$ cat src/rtl/divider_if.sv
`default_nettype none
// ============================================================================
// Module   : divider_if
// Purpose  : Request/response bundle between the ALU control and the divider.
// Revision : 1.0
// ============================================================================
interface divider_if #(
    parameter int WIDTH = 32
);
    logic             start;
    logic [1:0]       funct;
    logic [WIDTH-1:0] operand1;
    logic [WIDTH-1:0] operand2;
    logic [WIDTH-1:0] result;
    logic             busy;
    logic             done;

    modport master (
        output start, funct, operand1, operand2,
        input  result, busy, done
    );

    modport slave (
        input  start, funct, operand1, operand2,
        output result, busy, done
    );
endinterface
`default_nettype wire

$ cat src/rtl/divider.sv
`default_nettype none
// ============================================================================
// Module   : divider
// Purpose  : Sequential restoring divider for RV32M DIV/DIVU/REM/REMU,
//            one quotient bit per clock.
// Revision : 1.0
// ============================================================================
module divider #(
    parameter int WIDTH = 32
) (
    input  logic      clk,
    input  logic      reset,
    divider_if.slave  bus
);
    localparam int                 c_cnt_w   = $clog2(WIDTH + 1);
    localparam logic [c_cnt_w-1:0] c_last    = c_cnt_w'(WIDTH);
    localparam logic [1:0]         c_st_idle = 2'd0;
    localparam logic [1:0]         c_st_run  = 2'd1;
    localparam logic [1:0]         c_st_done = 2'd2;

    logic [1:0]         r_state;
    logic [1:0]         w_next;
    logic [c_cnt_w-1:0] r_counter;
    logic [WIDTH-1:0]   r_quot;
    logic [WIDTH-1:0]   r_rem;
    logic [WIDTH-1:0]   r_divisor;
    logic [WIDTH-1:0]   r_result;
    logic               r_is_rem;
    logic               r_neg_q;
    logic               r_neg_r;
    logic               r_special;

    logic               w_accept;
    logic               w_signed;
    logic               w_div_zero;
    logic               w_overflow;
    logic               w_finish;
    logic [WIDTH-1:0]   w_abs1;
    logic [WIDTH-1:0]   w_abs2;
    logic [WIDTH:0]     w_shift;
    logic [WIDTH:0]     w_trial;
    logic [WIDTH-1:0]   w_quot_fix;
    logic [WIDTH-1:0]   w_rem_fix;

    assign w_accept   = bus.start && (r_state != c_st_run);
    assign w_signed   = ~bus.funct[0];
    assign w_div_zero = (bus.operand2 == '0);
    assign w_overflow = w_signed && (bus.operand1 == {1'b1, {(WIDTH-1){1'b0}}})
                        && (bus.operand2 == '1);
    assign w_abs1     = (w_signed && bus.operand1[WIDTH-1]) ? -bus.operand1 : bus.operand1;
    assign w_abs2     = (w_signed && bus.operand2[WIDTH-1]) ? -bus.operand2 : bus.operand2;
    assign w_finish   = r_special || (r_counter == c_last);

    // Trial subtraction is one bit wider so its MSB is the borrow/sign.
    assign w_shift    = {r_rem, r_quot[WIDTH-1]};
    assign w_trial    = w_shift - {1'b0, r_divisor};

    // Special-case results are already final and bypass sign correction.
    assign w_quot_fix = (r_neg_q && !r_special) ? -r_quot : r_quot;
    assign w_rem_fix  = (r_neg_r && !r_special) ? -r_rem  : r_rem;

    always_ff @(posedge clk or posedge reset) begin
        if (reset) begin
            r_state <= c_st_idle;
        end else begin
            r_state <= w_next;
        end
    end

    always_comb begin
        w_next = r_state;
        case (r_state)
            c_st_idle: if (bus.start) w_next = c_st_run;
            c_st_run:  if (w_finish)  w_next = c_st_done;
            c_st_done: w_next = bus.start ? c_st_run : c_st_idle;
            default:   w_next = c_st_idle;
        endcase
    end

    always_ff @(posedge clk or posedge reset) begin
        if (reset) begin
            r_counter <= '0;
            r_quot    <= '0;
            r_rem     <= '0;
            r_divisor <= '0;
            r_result  <= '0;
            r_is_rem  <= 1'b0;
            r_neg_q   <= 1'b0;
            r_neg_r   <= 1'b0;
            r_special <= 1'b0;
        end else if (w_accept) begin
            r_counter <= '0;
            r_is_rem  <= bus.funct[1];
            r_neg_q   <= w_signed && (bus.operand1[WIDTH-1] ^ bus.operand2[WIDTH-1]);
            r_neg_r   <= w_signed && bus.operand1[WIDTH-1];
            r_divisor <= w_abs2;
            if (w_div_zero) begin
                r_special <= 1'b1;
                r_quot    <= '1;
                r_rem     <= bus.operand1;
            end else if (w_overflow) begin
                r_special <= 1'b1;
                r_quot    <= bus.operand1;
                r_rem     <= '0;
            end else begin
                r_special <= 1'b0;
                r_quot    <= w_abs1;
                r_rem     <= '0;
            end
        end else if (r_state == c_st_run) begin
            if (w_finish) begin
                r_result <= r_is_rem ? w_rem_fix : w_quot_fix;
            end else begin
                r_counter <= r_counter + 1'b1;
                if (!w_trial[WIDTH]) begin
                    r_rem  <= w_trial[WIDTH-1:0];
                    r_quot <= {r_quot[WIDTH-2:0], 1'b1};
                end else begin
                    r_rem  <= w_shift[WIDTH-1:0];
                    r_quot <= {r_quot[WIDTH-2:0], 1'b0};
                end
            end
        end
    end

    assign bus.result = r_result;
    assign bus.busy   = (r_state == c_st_run);
    assign bus.done   = (r_state == c_st_done);
endmodule
`default_nettype wire

$ cat src/flat_wrapper.sv
// flat-port wrapper written by rule: the top's interface ports become plain ports
module divider_flat 
#(
    parameter int WIDTH = 32
)
  (clk, reset, bus_start, bus_funct, bus_operand1, bus_operand2, bus_result, bus_busy, bus_done);
  divider_if #(.WIDTH(WIDTH)) bus_i ();
  input  logic clk;
  input  logic reset;
  input wire logic [$bits(bus_i.start)-1:0] bus_start;
  input wire logic [$bits(bus_i.funct)-1:0] bus_funct;
  input wire logic [$bits(bus_i.operand1)-1:0] bus_operand1;
  input wire logic [$bits(bus_i.operand2)-1:0] bus_operand2;
  output wire logic [$bits(bus_i.result)-1:0] bus_result;
  output wire logic [$bits(bus_i.busy)-1:0] bus_busy;
  output wire logic [$bits(bus_i.done)-1:0] bus_done;
  assign bus_i.start = bus_start;
  assign bus_i.funct = bus_funct;
  assign bus_i.operand1 = bus_operand1;
  assign bus_i.operand2 = bus_operand2;
  assign bus_result = bus_i.result;
  assign bus_busy = bus_i.busy;
  assign bus_done = bus_i.done;
  divider #(.WIDTH(WIDTH)) u_core (.clk(clk), .reset(reset), .bus(bus_i));
endmodule
$ cat config.mk
export PLATFORM = asap7
export DESIGN_NAME = divider_flat
export DESIGN_NICKNAME = d
export VERILOG_FILES = /design/src/rtl/divider_if.sv /design/src/rtl/divider.sv /design/src/flat_wrapper.sv
export SDC_FILE = /design/constraint.sdc
export NUM_CORES = 1
export LEC_CHECK = 0
export ABC_AREA = 0
export BUFFER_PORTS_ARGS = -buffer_cell BUFx2_ASAP7_75t_R
export CAP_MARGIN = 40
export CELL_PAD_IN_SITES_DETAIL_PLACEMENT = 0
export CELL_PAD_IN_SITES_GLOBAL_PLACEMENT = 2
export CORE_MARGIN = 1
export CORE_UTILIZATION = 41
export CORNER = TC
export DETAILED_ROUTE_END_ITERATION = 10
export GPL_ROUTABILITY_DRIVEN = 0
export GPL_TIMING_DRIVEN = 0
export PLACE_DENSITY = 0.85
export SLEW_MARGIN = 20
export SYNTH_ARGS = -nofsm -noshare
export SYNTH_HDL_FRONTEND = slang
export SYNTH_SLANG_ARGS = --single-unit
$ cat constraint.sdc
# times in ps, capacitances in fF
create_clock -name clk -period 523 [get_ports clk]
set_input_delay 26.15 -clock clk [delete_from_list [all_inputs] [get_ports clk]]
set_output_delay 26.15 -clock clk [all_outputs]
set_load 1 [all_outputs]
=== Word level (Yosys, flattened, before mapping) ===
Cells that the tools add are included.

* Input port bits: 69
* Output and inout port bits: 34
* Logic and storage cells: 69
* Bits in registers: 140

* Add/sub/neg operators: 6
* Multiplexer cells: 25
* Reductions and logical operators: 16
* Equal/unequal tests: 9
* Bitwise logic cells: 3

{| class="wikitable"
|+ Operator list
! cell !! count
|-
| $mux 32 || 15
|-
| $neg 32->32 || 4
|-
| $eq 32x32->1 const B || 2
|-
| $sub 33x32->33 || 1
|-
| $logic_not 32->1 || 1
|-
| $mux 6 || 3
|-
| $logic_and 1x1->1 || 8
|-
| $add 6x1->6 const B || 1
|-
| $eq 6x6->1 const B || 1
|-
| $ne 2x1->1 const B || 3
|-
| $pmux 2 s3 || 1
|-
| $mux 1 || 4
|-
| $mux 2 || 2
|-
| $reduce_and 2->1 || 2
|-
| $reduce_and 3->1 || 1
|-
| $eq 2x1->1 const B || 1
|-
| $eq 2x2->1 const B || 1
|-
| $logic_not 2->1 || 1
|-
| $ne 2x2->1 const B || 1
|-
| $not 1->1 || 2
|-
| $reduce_bool 2->1 || 1
|-
| $logic_not 1->1 || 1
|-
| $logic_or 1x1->1 || 1
|-
| $xor 1x1->1 || 1
|}

=== Logic depth before layout (Yosys ltp) ===
Gate-level depths: netlist of the first run.

* Depth after elaboration: 6
* Mapped depth: 14
* Gate-level depth less buffers: 12

=== Least setup slack after synthesis of the first run ===
Ideal clock, no wire load.

* Path type: register to register
* Start: reg u_core.r_rem[0]
* End: reg u_core.r_result[28], in the netlist u_core.bus.result[28]
* Arrival: 431.6 ps
* Path buffers: 0
* Data required time: 498.3 ps
* Library setup time: 24.7 ps
* Period minus slack after synthesis: 456.3 ps
* Cell stages (with the launch flop): 11
* Path slack: 66.7 ps
* Path through: DFFASRHQNx1 AND5x1 AND3x1 AND2x2 AND4x1 AND3x1 AND4x1 AO21x1 XNOR2x2 OA211x2 AOI21x1

* Cells in the longest elaborated chain, start to end: 3

{| class="wikitable"
|+ RTL lines
! what !! line !! RTL
|-
| from (decl) || divider.sv:25 || <nowiki>logic [WIDTH-1:0] r_rem;</nowiki>
|-
| from (signal assigned) || divider.sv:100 || <nowiki>r_rem <= bus.operand1;</nowiki>
|-
| from (signal assigned) || divider.sv:116 || <nowiki>r_rem <= w_trial[WIDTH-1:0];</nowiki>
|-
| from (signal assigned) || divider.sv:119 || <nowiki>r_rem <= w_shift[WIDTH-1:0];</nowiki>
|-
| $neg 32->32 || divider.sv:60 || <nowiki>assign w_rem_fix = (r_neg_r && !r_special) ? -r_rem : r_rem;</nowiki>
|-
| $mux 32 || divider.sv:60 ||
|-
| $mux 32 || divider.sv:112 || <nowiki>r_result <= r_is_rem ? w_rem_fix : w_quot_fix;</nowiki>
|-
| to (signal assigned) || divider.sv:112 ||
|-
| to (decl) || divider.sv:27 || <nowiki>logic [WIDTH-1:0] r_result;</nowiki>
|}

No other way between the ends.
A chain may end at the register's enable or synchronous reset.

=== Worst setup path in the final report of the first run ===
Ends and elaborated chain as after synthesis.

==> results of run 1 <==
-- cells in the final DEF (no fill, tap or decap), types with 21 or more instances in the layout --
master / n
NOR2x1: 23
OR3x1: 58
XOR2x2: 43
AOI21x1: 36
DFFASRHQNx1: 140
AND2x2: 104
AO21x1: 163
OA211x2: 38
AND4x1: 32
OA21x2: 122
TIEHIx1: 140
NAND2x1: 60
OR2x2: 21
INVx1: 110
XNOR2x2: 144
AND3x1: 51
OAI21x1: 47
BUFx2: 302
-- sequential cells by signal (all words and copies together) (netlist names) --
register and cells:
u_core.bus.result 32, u_core.r_quot 32, u_core.r_is_rem 1, u_core.r_counter 6, u_core.r_special 1, u_core.r_neg_q 1, u_core.r_divisor 32, u_core.r_state 2
u_core.r_rem 32, u_core.r_neg_r 1
-- worst max path at each step --
stage / endpoint / slack [ps] / depth (start not counted)
after CTS: u_core.r_rem[26]$_DFFE_PP0P_ / 12 / 11
final: u_core.bus.result[28]$_DFFE_PP0P_ / 16 / 11
after global placement: u_core.r_divisor[3]$_DFFE_PP0P_ / -22 / 2
after detailed placement: u_core.r_quot[4]$_DFFE_PP0P_ / -8 / 11
after floorplan: u_core.bus.result[28]$_DFFE_PP0P_ / 67 / 10
after global routing: u_core.r_rem[18]$_DFFE_PP0P_ / 5 / 14
-- worst max-delay path: stages (launching register included) --
cell         delay, ps
DFFASRHQNx1         77
BUFx3               31
AND5x1              53
AND3x1              37
AND2x2              34
AND4x1              57
AND3x1              43
AND4x1              44
AO21x1              23
XNOR2x2             37
OA211x2             33
AOI21x1             13
-- layout make-up --
class                   count  area (um2)  area share
plain buffers              92        6.72      0.0313
clock buffers              30        5.03      0.0235
inverters                 111        4.90      0.0228
multi-input cells        1057         118       0.550
flip-flops and latches    140        53.1       0.247
well taps                 154        4.49      0.0209
tie cells                 140        6.12      0.0286
repair buffers            210        16.2      0.0755
-- power by group --
group,leakage (nW),total [mW],internal [mW],switching [mW]
combinational,126,2.20,1.16,1.04
clock,7.11,0.309,0.189,0.120
sequential,24.7,0.712,0.545,0.167
total,158,3.22,1.90,1.32
-- timing repair --
| item | 4_1_cts | 5_1_grt |
|---|---|---|
| gates resized for setup | 0 | 1 |
| hold endpoints to repair | 136 | 3 |
| hold buffers | 100 | 3 |
| setup endpoints to repair | 0 | 3 |
| setup buffers | 0 | 2 |
-- cell families after synthesis --
| logic type | count (synthesis) | share of synthesized area |
|---|---|---|
| xor gates and xnor gates | 187 | 0.164 |
| DFF | 140 | 0.291 |
| adders and majority gates | 12 | 0.00902 |
| buffers and inverters | 203 | 0.0633 |
| AOI/OAI and AO/OA | 479 | 0.284 |
| and+or+nand+nor | 379 | 0.189 |
| other | 1 | 0.000240 |
-- routing by layer --
metal / global-route usage / wire [um] / up-vias
M1: - / - / 5505
M2: 0.261 / 1950 / 8289
M3: 0.241 / 2570 / 835
M4: 0.0225 / 406 / 97
M5: 0.0245 / 117 / 2
M6: 0 / 0 / 2
M7: 0.00211 / 10 / -
-- per-stage QoR --
stage	total power, mW	cells
floorplan	2.56	1540
global placement	2.87	1796
detailed placement	2.89	1799
CTS	3.21	1929
global route	3.34	1934
finish	3.22	1934
==> impl_summary.log, run 1 <==
INFO  metric dr.first_iter.drc_count = 327
INFO  metric regToRegSetupSlack = between 15 and 20 ps
INFO  metric via_density_per_instance = 7.62
INFO  metric wl_per_cell = 2.62 um
INFO  metric worstReg2RegEnd = u_core.bus.result[28]$_DFFE_PP0P_
INFO  metric clkTransAtPathRegs = between 15 and 20 ps
INFO  metric synth.cells.most_frequent = 163 x AO21x1, 144 x XNOR2x2, 140 x DFFASRHQNx1
INFO  metric post-dp-hpwl = roughly 4100 um
INFO  metric finalCriticalPeriod = just over 500 ps
INFO  metric drive_gt1_frac = 0.467
INFO  metric seq_area_frac_synth = 0.291
INFO  metric min_delay_path_depth = 4
INFO  metric finish.utilization = 0.490
INFO  metric fin_crit_sh = 0.969
INFO  metric clkLatencyLatePin = between 80 and 90 ps
INFO  metric post-synth-top-area-cell = DFFASRHQNx1
INFO  metric numClockSinks = 140
INFO  metric critical_path_fanout_max = 7
INFO  metric number_of_cell_instances_on_the_worst_register_to_register_path = 11
INFO  metric grt_start_max_net_pins = 45
INFO  metric floorplan.io_pins = a little over 100
INFO  metric critical_path_start_end_classification = reg2reg
INFO  metric cts_buffers = 17
INFO  metric htree_levels = 4
INFO  metric synthesis.area = between 150 and 200 um2
INFO  metric max_freq = about 2000 MHz
INFO  metric synthesis.area_per_instance = 0.130 um2
INFO  metric unrepaired_setup_endpoints_after_global_routing = no
INFO  metric worst_setup_path_end_kind = flip-flop
INFO  metric buffer_ports.inserted = 102
INFO  metric initial_utilization = 0.417
INFO  metric num_vias = approximately 15000
INFO  metric crit_path_dat = 572 ps
INFO  metric wirelength = slightly above 5000 um
INFO  metric cts.path.max_buffers = 2
INFO  metric worst_hold_path.endpoint = u_core.r_quot[28]$_DFFE_PP0P_
INFO  metric min_from = bus_operand1[28]
INFO  metric synth_largest_type_area_fraction = 0.291
INFO  metric critPathLaunch = u_core.r_rem[0]$_DFFE_PP0P_
INFO  metric total_of_endpoints_with_negative_setup_slack_in_the_final_report = 0
INFO  metric leading_cell_type_by_number_of_instances_after_synthesis = AO21x1
INFO  metric grt_use_total = 0.114
INFO  metric final.setup.worst_slack = around 16 ps
INFO  metric fillerInstances = 2398
INFO  metric route.detailed.drc = 0
INFO  metric run_status = complete, no violations
INFO  metric row_count = 77
INFO  metric timing.clock.skew = between 5 and 6 ps
INFO  metric finalHoldViolCount = 0
INFO  metric clk_root_buffer_cell = BUFx4
INFO  metric post_dp_cell_area = between 200 and 250 um2
INFO  metric max-cap-violations = 0
INFO  metric finish.instance_area = roughly 210 um2
INFO  metric chipWidth = 23.1 um
INFO  metric critPathLaunchType = flip-flop
INFO  metric cp_data_required_time = approximately 600 ps
INFO  metric nets = about 1800
INFO  metric worstReg2RegStart = u_core.r_rem[0]$_DFFE_PP0P_
INFO  metric die_area = around 530 um2
INFO  metric powerDensity = 15000 mW/mm2
INFO  metric vdd.ir_drop.worst = 4.07 mV
INFO  metric netlist_top_cells_area = DFFASRHQNx1 29%, XNOR2x2 13%, AO21x1 7.8%
INFO  metric die_height = ~23 um
INFO  metric flow.area_growth_from_synthesis = 17.4%
INFO  metric fin_tns_setup = 0 ps
INFO  metric diodes = 0
INFO  metric asr_flop_ratio_synth = 1.00
INFO  metric placement_stage_worst_setup_slack = -8.20 ps
INFO  metric grt_first_pass_wirelength = between 7000 and 8000 um
INFO  metric synth-main-ff-cell = DFFASRHQNx1
INFO  metric yosys_warnings = 1
INFO  metric timing.final.max_slew_violations = 0
INFO  metric hold_path.class = in2reg
INFO  metric final_antenna_net_count = 0
INFO  metric slew_worst_pin = between 150 and 200 ps
INFO  metric netlist_instances = 1401
INFO  metric whs = 5.70 ps
INFO  metric slew_headroom = 0.435
INFO  metric drt_first_pass_iters = 5
INFO  metric core_area = about 440 um2
INFO  metric number_of_global_route_vias_before_repair = about 13000
INFO  metric global_route.overflow_total = 0
INFO  metric power.leakage = approximately 160 nW
INFO  metric ys_seq_elements = 140
INFO  metric tritoncts = built
INFO  metric ys_types = 38
No activity file was read; power rests on OpenSTA's default activity.
==> inputs of run 2 (changes only) <==
- RECOVER_POWER: default -> 25
==> impl_summary.log, run 2 (same netlist as run 1, synthesis figures left out) <==
INFO  metric cp_cell_sequence = INVx1 > AND2x2 > FAx1 > MAJx2 > OA211x2 > OAI21x1 > AO21x1 > NAND3x1 > XNOR2x2 > BUFx2 > OR2x2 > AO32x1 > AOI22x1 > BUFx2 (was BUFx3 > AND5x1 > AND3x1 > AND2x2 > AND4x1 > AND3x1 > AND4x1 > AO21x1 > XNOR2x2 > OA211x2 > AOI21x1)
INFO  metric num_vias = 14700 (about the same)
INFO  metric power.share.switching = 0.411 (about the same)
INFO  metric cp_common_cell = BUFx2
INFO  metric power.clock.fraction = 0.096 (about the same)
INFO  metric clkLatencyLatePin = 88 ps (about the same)
INFO  metric layout.cells.most_common = BUFx2 (unchanged)
INFO  metric post-dp-hpwl = 4120 um (unchanged)
INFO  metric chipWidth = 23.1 um (unchanged)
INFO  metric flow.area_growth_from_synthesis = 17.1% (was 17.4%)
INFO  metric min_delay_path_depth = 4 (unchanged)
INFO  metric route.detailed.drc = 0 (unchanged)
INFO  metric crit_buf_inv = 3 (was 1)
INFO  metric cp_data_required_time = 590 ps (was 588 ps)
INFO  metric cts.path.max_buffers = 2 (unchanged)
INFO  metric final.setup.worst_slack = 17.7 ps (was 16.0 ps)
INFO  metric clkTransAtPathRegs = 15 ps (was 16 ps)
INFO  metric power.leakage = 157 nW (was 158 nW)
INFO  metric worst_hold_path.endpoint = u_core.r_quot[28]$_DFFE_PP0P_ (unchanged)
INFO  metric total_of_endpoints_with_negative_setup_slack_in_the_final_report = 0 (unchanged)
INFO  metric whs = 5.58 ps (was 5.70 ps)
INFO  metric dr.first_iter.drc_count = 355 (was 327)
INFO  metric critical_path_start_end_classification = reg2reg (unchanged)
INFO  metric grt_use_total = 0.114 (unchanged)
INFO  metric number_of_cell_instances_on_the_worst_register_to_register_path = 14 (was 11)
INFO  metric buffer_ports.inserted = 102 (unchanged)
INFO  metric fin_tns_setup = 0 ps (unchanged)
INFO  metric timing.final.max_slew_violations = 0 (unchanged)
INFO  metric most-common-layout-cells = 304 x BUFx2, 163 x AO21x1, 144 x XNOR2x2 (was 302 x BUFx2, 163 x AO21x1, 144 x XNOR2x2)
INFO  metric fillerInstances = 2402 (was 2398)
INFO  metric drive_gt1_frac = 0.467 (about the same)
INFO  metric worstReg2RegEnd = u_core.r_rem[18]$_DFFE_PP0P_ (was u_core.bus.result[28]$_DFFE_PP0P_)
INFO  metric global_route.overflow_total = 0 (unchanged)
INFO  metric core_area = 438 um2 (unchanged)
INFO  metric power.switching = 1.32 mW (about the same)
INFO  metric die_area = 534 um2 (unchanged)
INFO  metric critical_path_fanout_max = 10 (was 7)
INFO  metric slew_headroom = 0.352 (was 0.435)
INFO  metric max-cap-violations = 0 (unchanged)
INFO  metric critPathLaunch = u_core.r_divisor[0]$_DFFE_PP0P_ (was u_core.r_rem[0]$_DFFE_PP0P_)
INFO  metric htree_levels = 4 (unchanged)
INFO  metric vdd.ir_drop.worst = 4.08 mV (was 4.07 mV)
INFO  metric max_freq = 1980 MHz (was 1970 MHz)
INFO  metric grt_start_max_net_pins = 45 (unchanged)
INFO  metric placed_cells_incl_taps = 1799 (unchanged)
INFO  metric timing.clock.skew = 5.80 ps (was 5.86 ps)
INFO  metric cts_buffers = 17 (unchanged)
INFO  metric wirelength = 5070 um (was 5060 um)
INFO  metric number_of_global_route_vias_before_repair = 12800 (unchanged)
INFO  metric run_status = complete, no violations (unchanged)
INFO  metric via_density_per_instance = 7.62 (about the same)
INFO  metric grt_first_pass_wirelength = 7430 um (unchanged)
INFO  metric diodes = 0 (unchanged)
INFO  metric portion_of_total_power_attributed_to_combinational_logic = 0.683 (about the same)
INFO  metric nets = 1839 (unchanged)
INFO  metric finalHoldViolCount = 0 (unchanged)
INFO  metric crit_path_dat = 573 ps (was 572 ps)
INFO  metric critPathLaunchType = flip-flop (unchanged)
INFO  metric fin_crit_sh = 0.966 (was 0.969)
INFO  metric regToRegSetupSlack = 18 ps (was 16 ps)
INFO  metric initial_utilization = 0.417 (unchanged)
INFO  metric tritoncts = built (unchanged)
INFO  metric pwr-share-seq = 0.221 (about the same)
INFO  metric worstReg2RegStart = u_core.r_divisor[0]$_DFFE_PP0P_ (was u_core.r_rem[0]$_DFFE_PP0P_)
INFO  metric finalCriticalPeriod = 505 ps (was 507 ps)
INFO  metric worst_setup_path_end_kind = flip-flop (unchanged)
INFO  metric die_height = 23.1 um (unchanged)
INFO  metric slew_worst_pin = 207 ps (was 181 ps)
INFO  metric clk_root_buffer_cell = BUFx4 (unchanged)
INFO  metric drt_first_pass_iters = 4 (was 5)
INFO  metric timing.critical_path.max_delay_family = compound AO/OA/AOI/OAI gates (was simple AND/OR/NAND/NOR gates)
INFO  metric critical_path.max_stage_delay = 62 ps (was 77 ps)
INFO  metric unrepaired_setup_endpoints_after_global_routing = no (unchanged)
INFO  metric wl_per_cell = 2.62 um (about the same)
INFO  metric final_antenna_net_count = 0 (unchanged)
INFO  metric critical-path-slowest-cell = DFFASRHQNx1 (unchanged)
INFO  metric internal_power = 1.89 mW (was 1.90 mW)
INFO  metric layoutNonFillerInstCount = 1934 (unchanged)
INFO  metric hold_path.class = in2reg (unchanged)
INFO  metric min_from = bus_operand1[28] (unchanged)
INFO  metric placement_stage_worst_setup_slack = -8.20 ps (unchanged)
INFO  metric numClockSinks = 140 (unchanged)
INFO  metric powerDensity = 15100 mW/mm2 (was 15000 mW/mm2)
INFO  metric floorplan.io_pins = 103 (unchanged)
INFO  metric row_count = 77 (unchanged)
## run 2: cell count changes in the layout (fill, tap and decap cells not counted)
cell     change
BUFx2        +2
BUFx16f      -1
INVx1        +1
INVx4        -1
BUFx24       -1
## run 2: worst max-delay path by stage
stage | to | slack (ps) | depth (start not counted)
after floorplan | u_core.bus.result[28]$_DFFE_PP0P_ | 67 | 10
after global placement | u_core.r_divisor[3]$_DFFE_PP0P_ | -22 | 2
after detailed placement | u_core.r_quot[4]$_DFFE_PP0P_ | -8 | 11
after CTS | u_core.r_rem[26]$_DFFE_PP0P_ | 12 | 11
after global routing | u_core.r_rem[18]$_DFFE_PP0P_ | 5 | 14
final | u_core.r_rem[18]$_DFFE_PP0P_ | 18 | 14
## run 2: layout make-up
| type | count | area, um2 | share of cell area |
|---|---|---|---|
| Timing Repair Buffer | 210 | 15.6 | 0.0729 |
| Multi-Input combinational cell | 1057 | 118 | 0.552 |
| Inverter | 111 | 4.86 | 0.0227 |
| Sequential cell | 140 | 53.1 | 0.248 |
| Tie cell | 140 | 6.12 | 0.0286 |
| Buffer | 92 | 6.72 | 0.0314 |
| Tap cell | 154 | 4.49 | 0.0210 |
| Clock buffer | 30 | 5.03 | 0.0235 |
## run 2: per-layer routing
| layer | global-route usage | up-vias | wire, um |
|---|---|---|---|
| M7 | 0.00211 | - | 10 |
| M6 | 0 | 2 | 0 |
| M2 | 0.261 | 8290 | 1960 |
| M4 | 0.0225 | 109 | 407 |
| M5 | 0.0245 | 2 | 117 |
| M1 | - | 5505 | - |
| M3 | 0.241 | 832 | 2580 |
## run 2: tightest hold or removal path: stages
cell and delay [ps]:
BUFx2 14, BUFx2 21, XOR2x2 27, AO21x1 18
## run 2: what timing repair did
action                                  CTS  global route
endpoints found under the setup margin    0             3
hold buffers                            100             3
setup buffers                             0             2
gates resized for setup                   0             1
endpoints found under the hold margin   136             3
## run 2: stage by stage
step,utilization,area (um2),power (mW)
2_1_floorplan,-,189,2.56
3_3_place_gp,0.458,201,2.87
3_5_place_dp,0.461,202,2.89
4_1_cts,0.489,214,3.21
5_1_grt,0.488,214,3.34
6_report,0.488,214,3.22
## run 2: power groups by stage
stage / Clock, mW / Combinational [mW] / Sequential, mW
finish: 0.309 / 2.20 / 0.712
global route: 0.322 / 2.29 / 0.722
CTS: 0.311 / 2.19 / 0.711
detailed placement: 0 / 2.17 / 0.717
global placement: 0 / 2.15 / 0.720
floorplan: 0 / 1.87 / 0.690
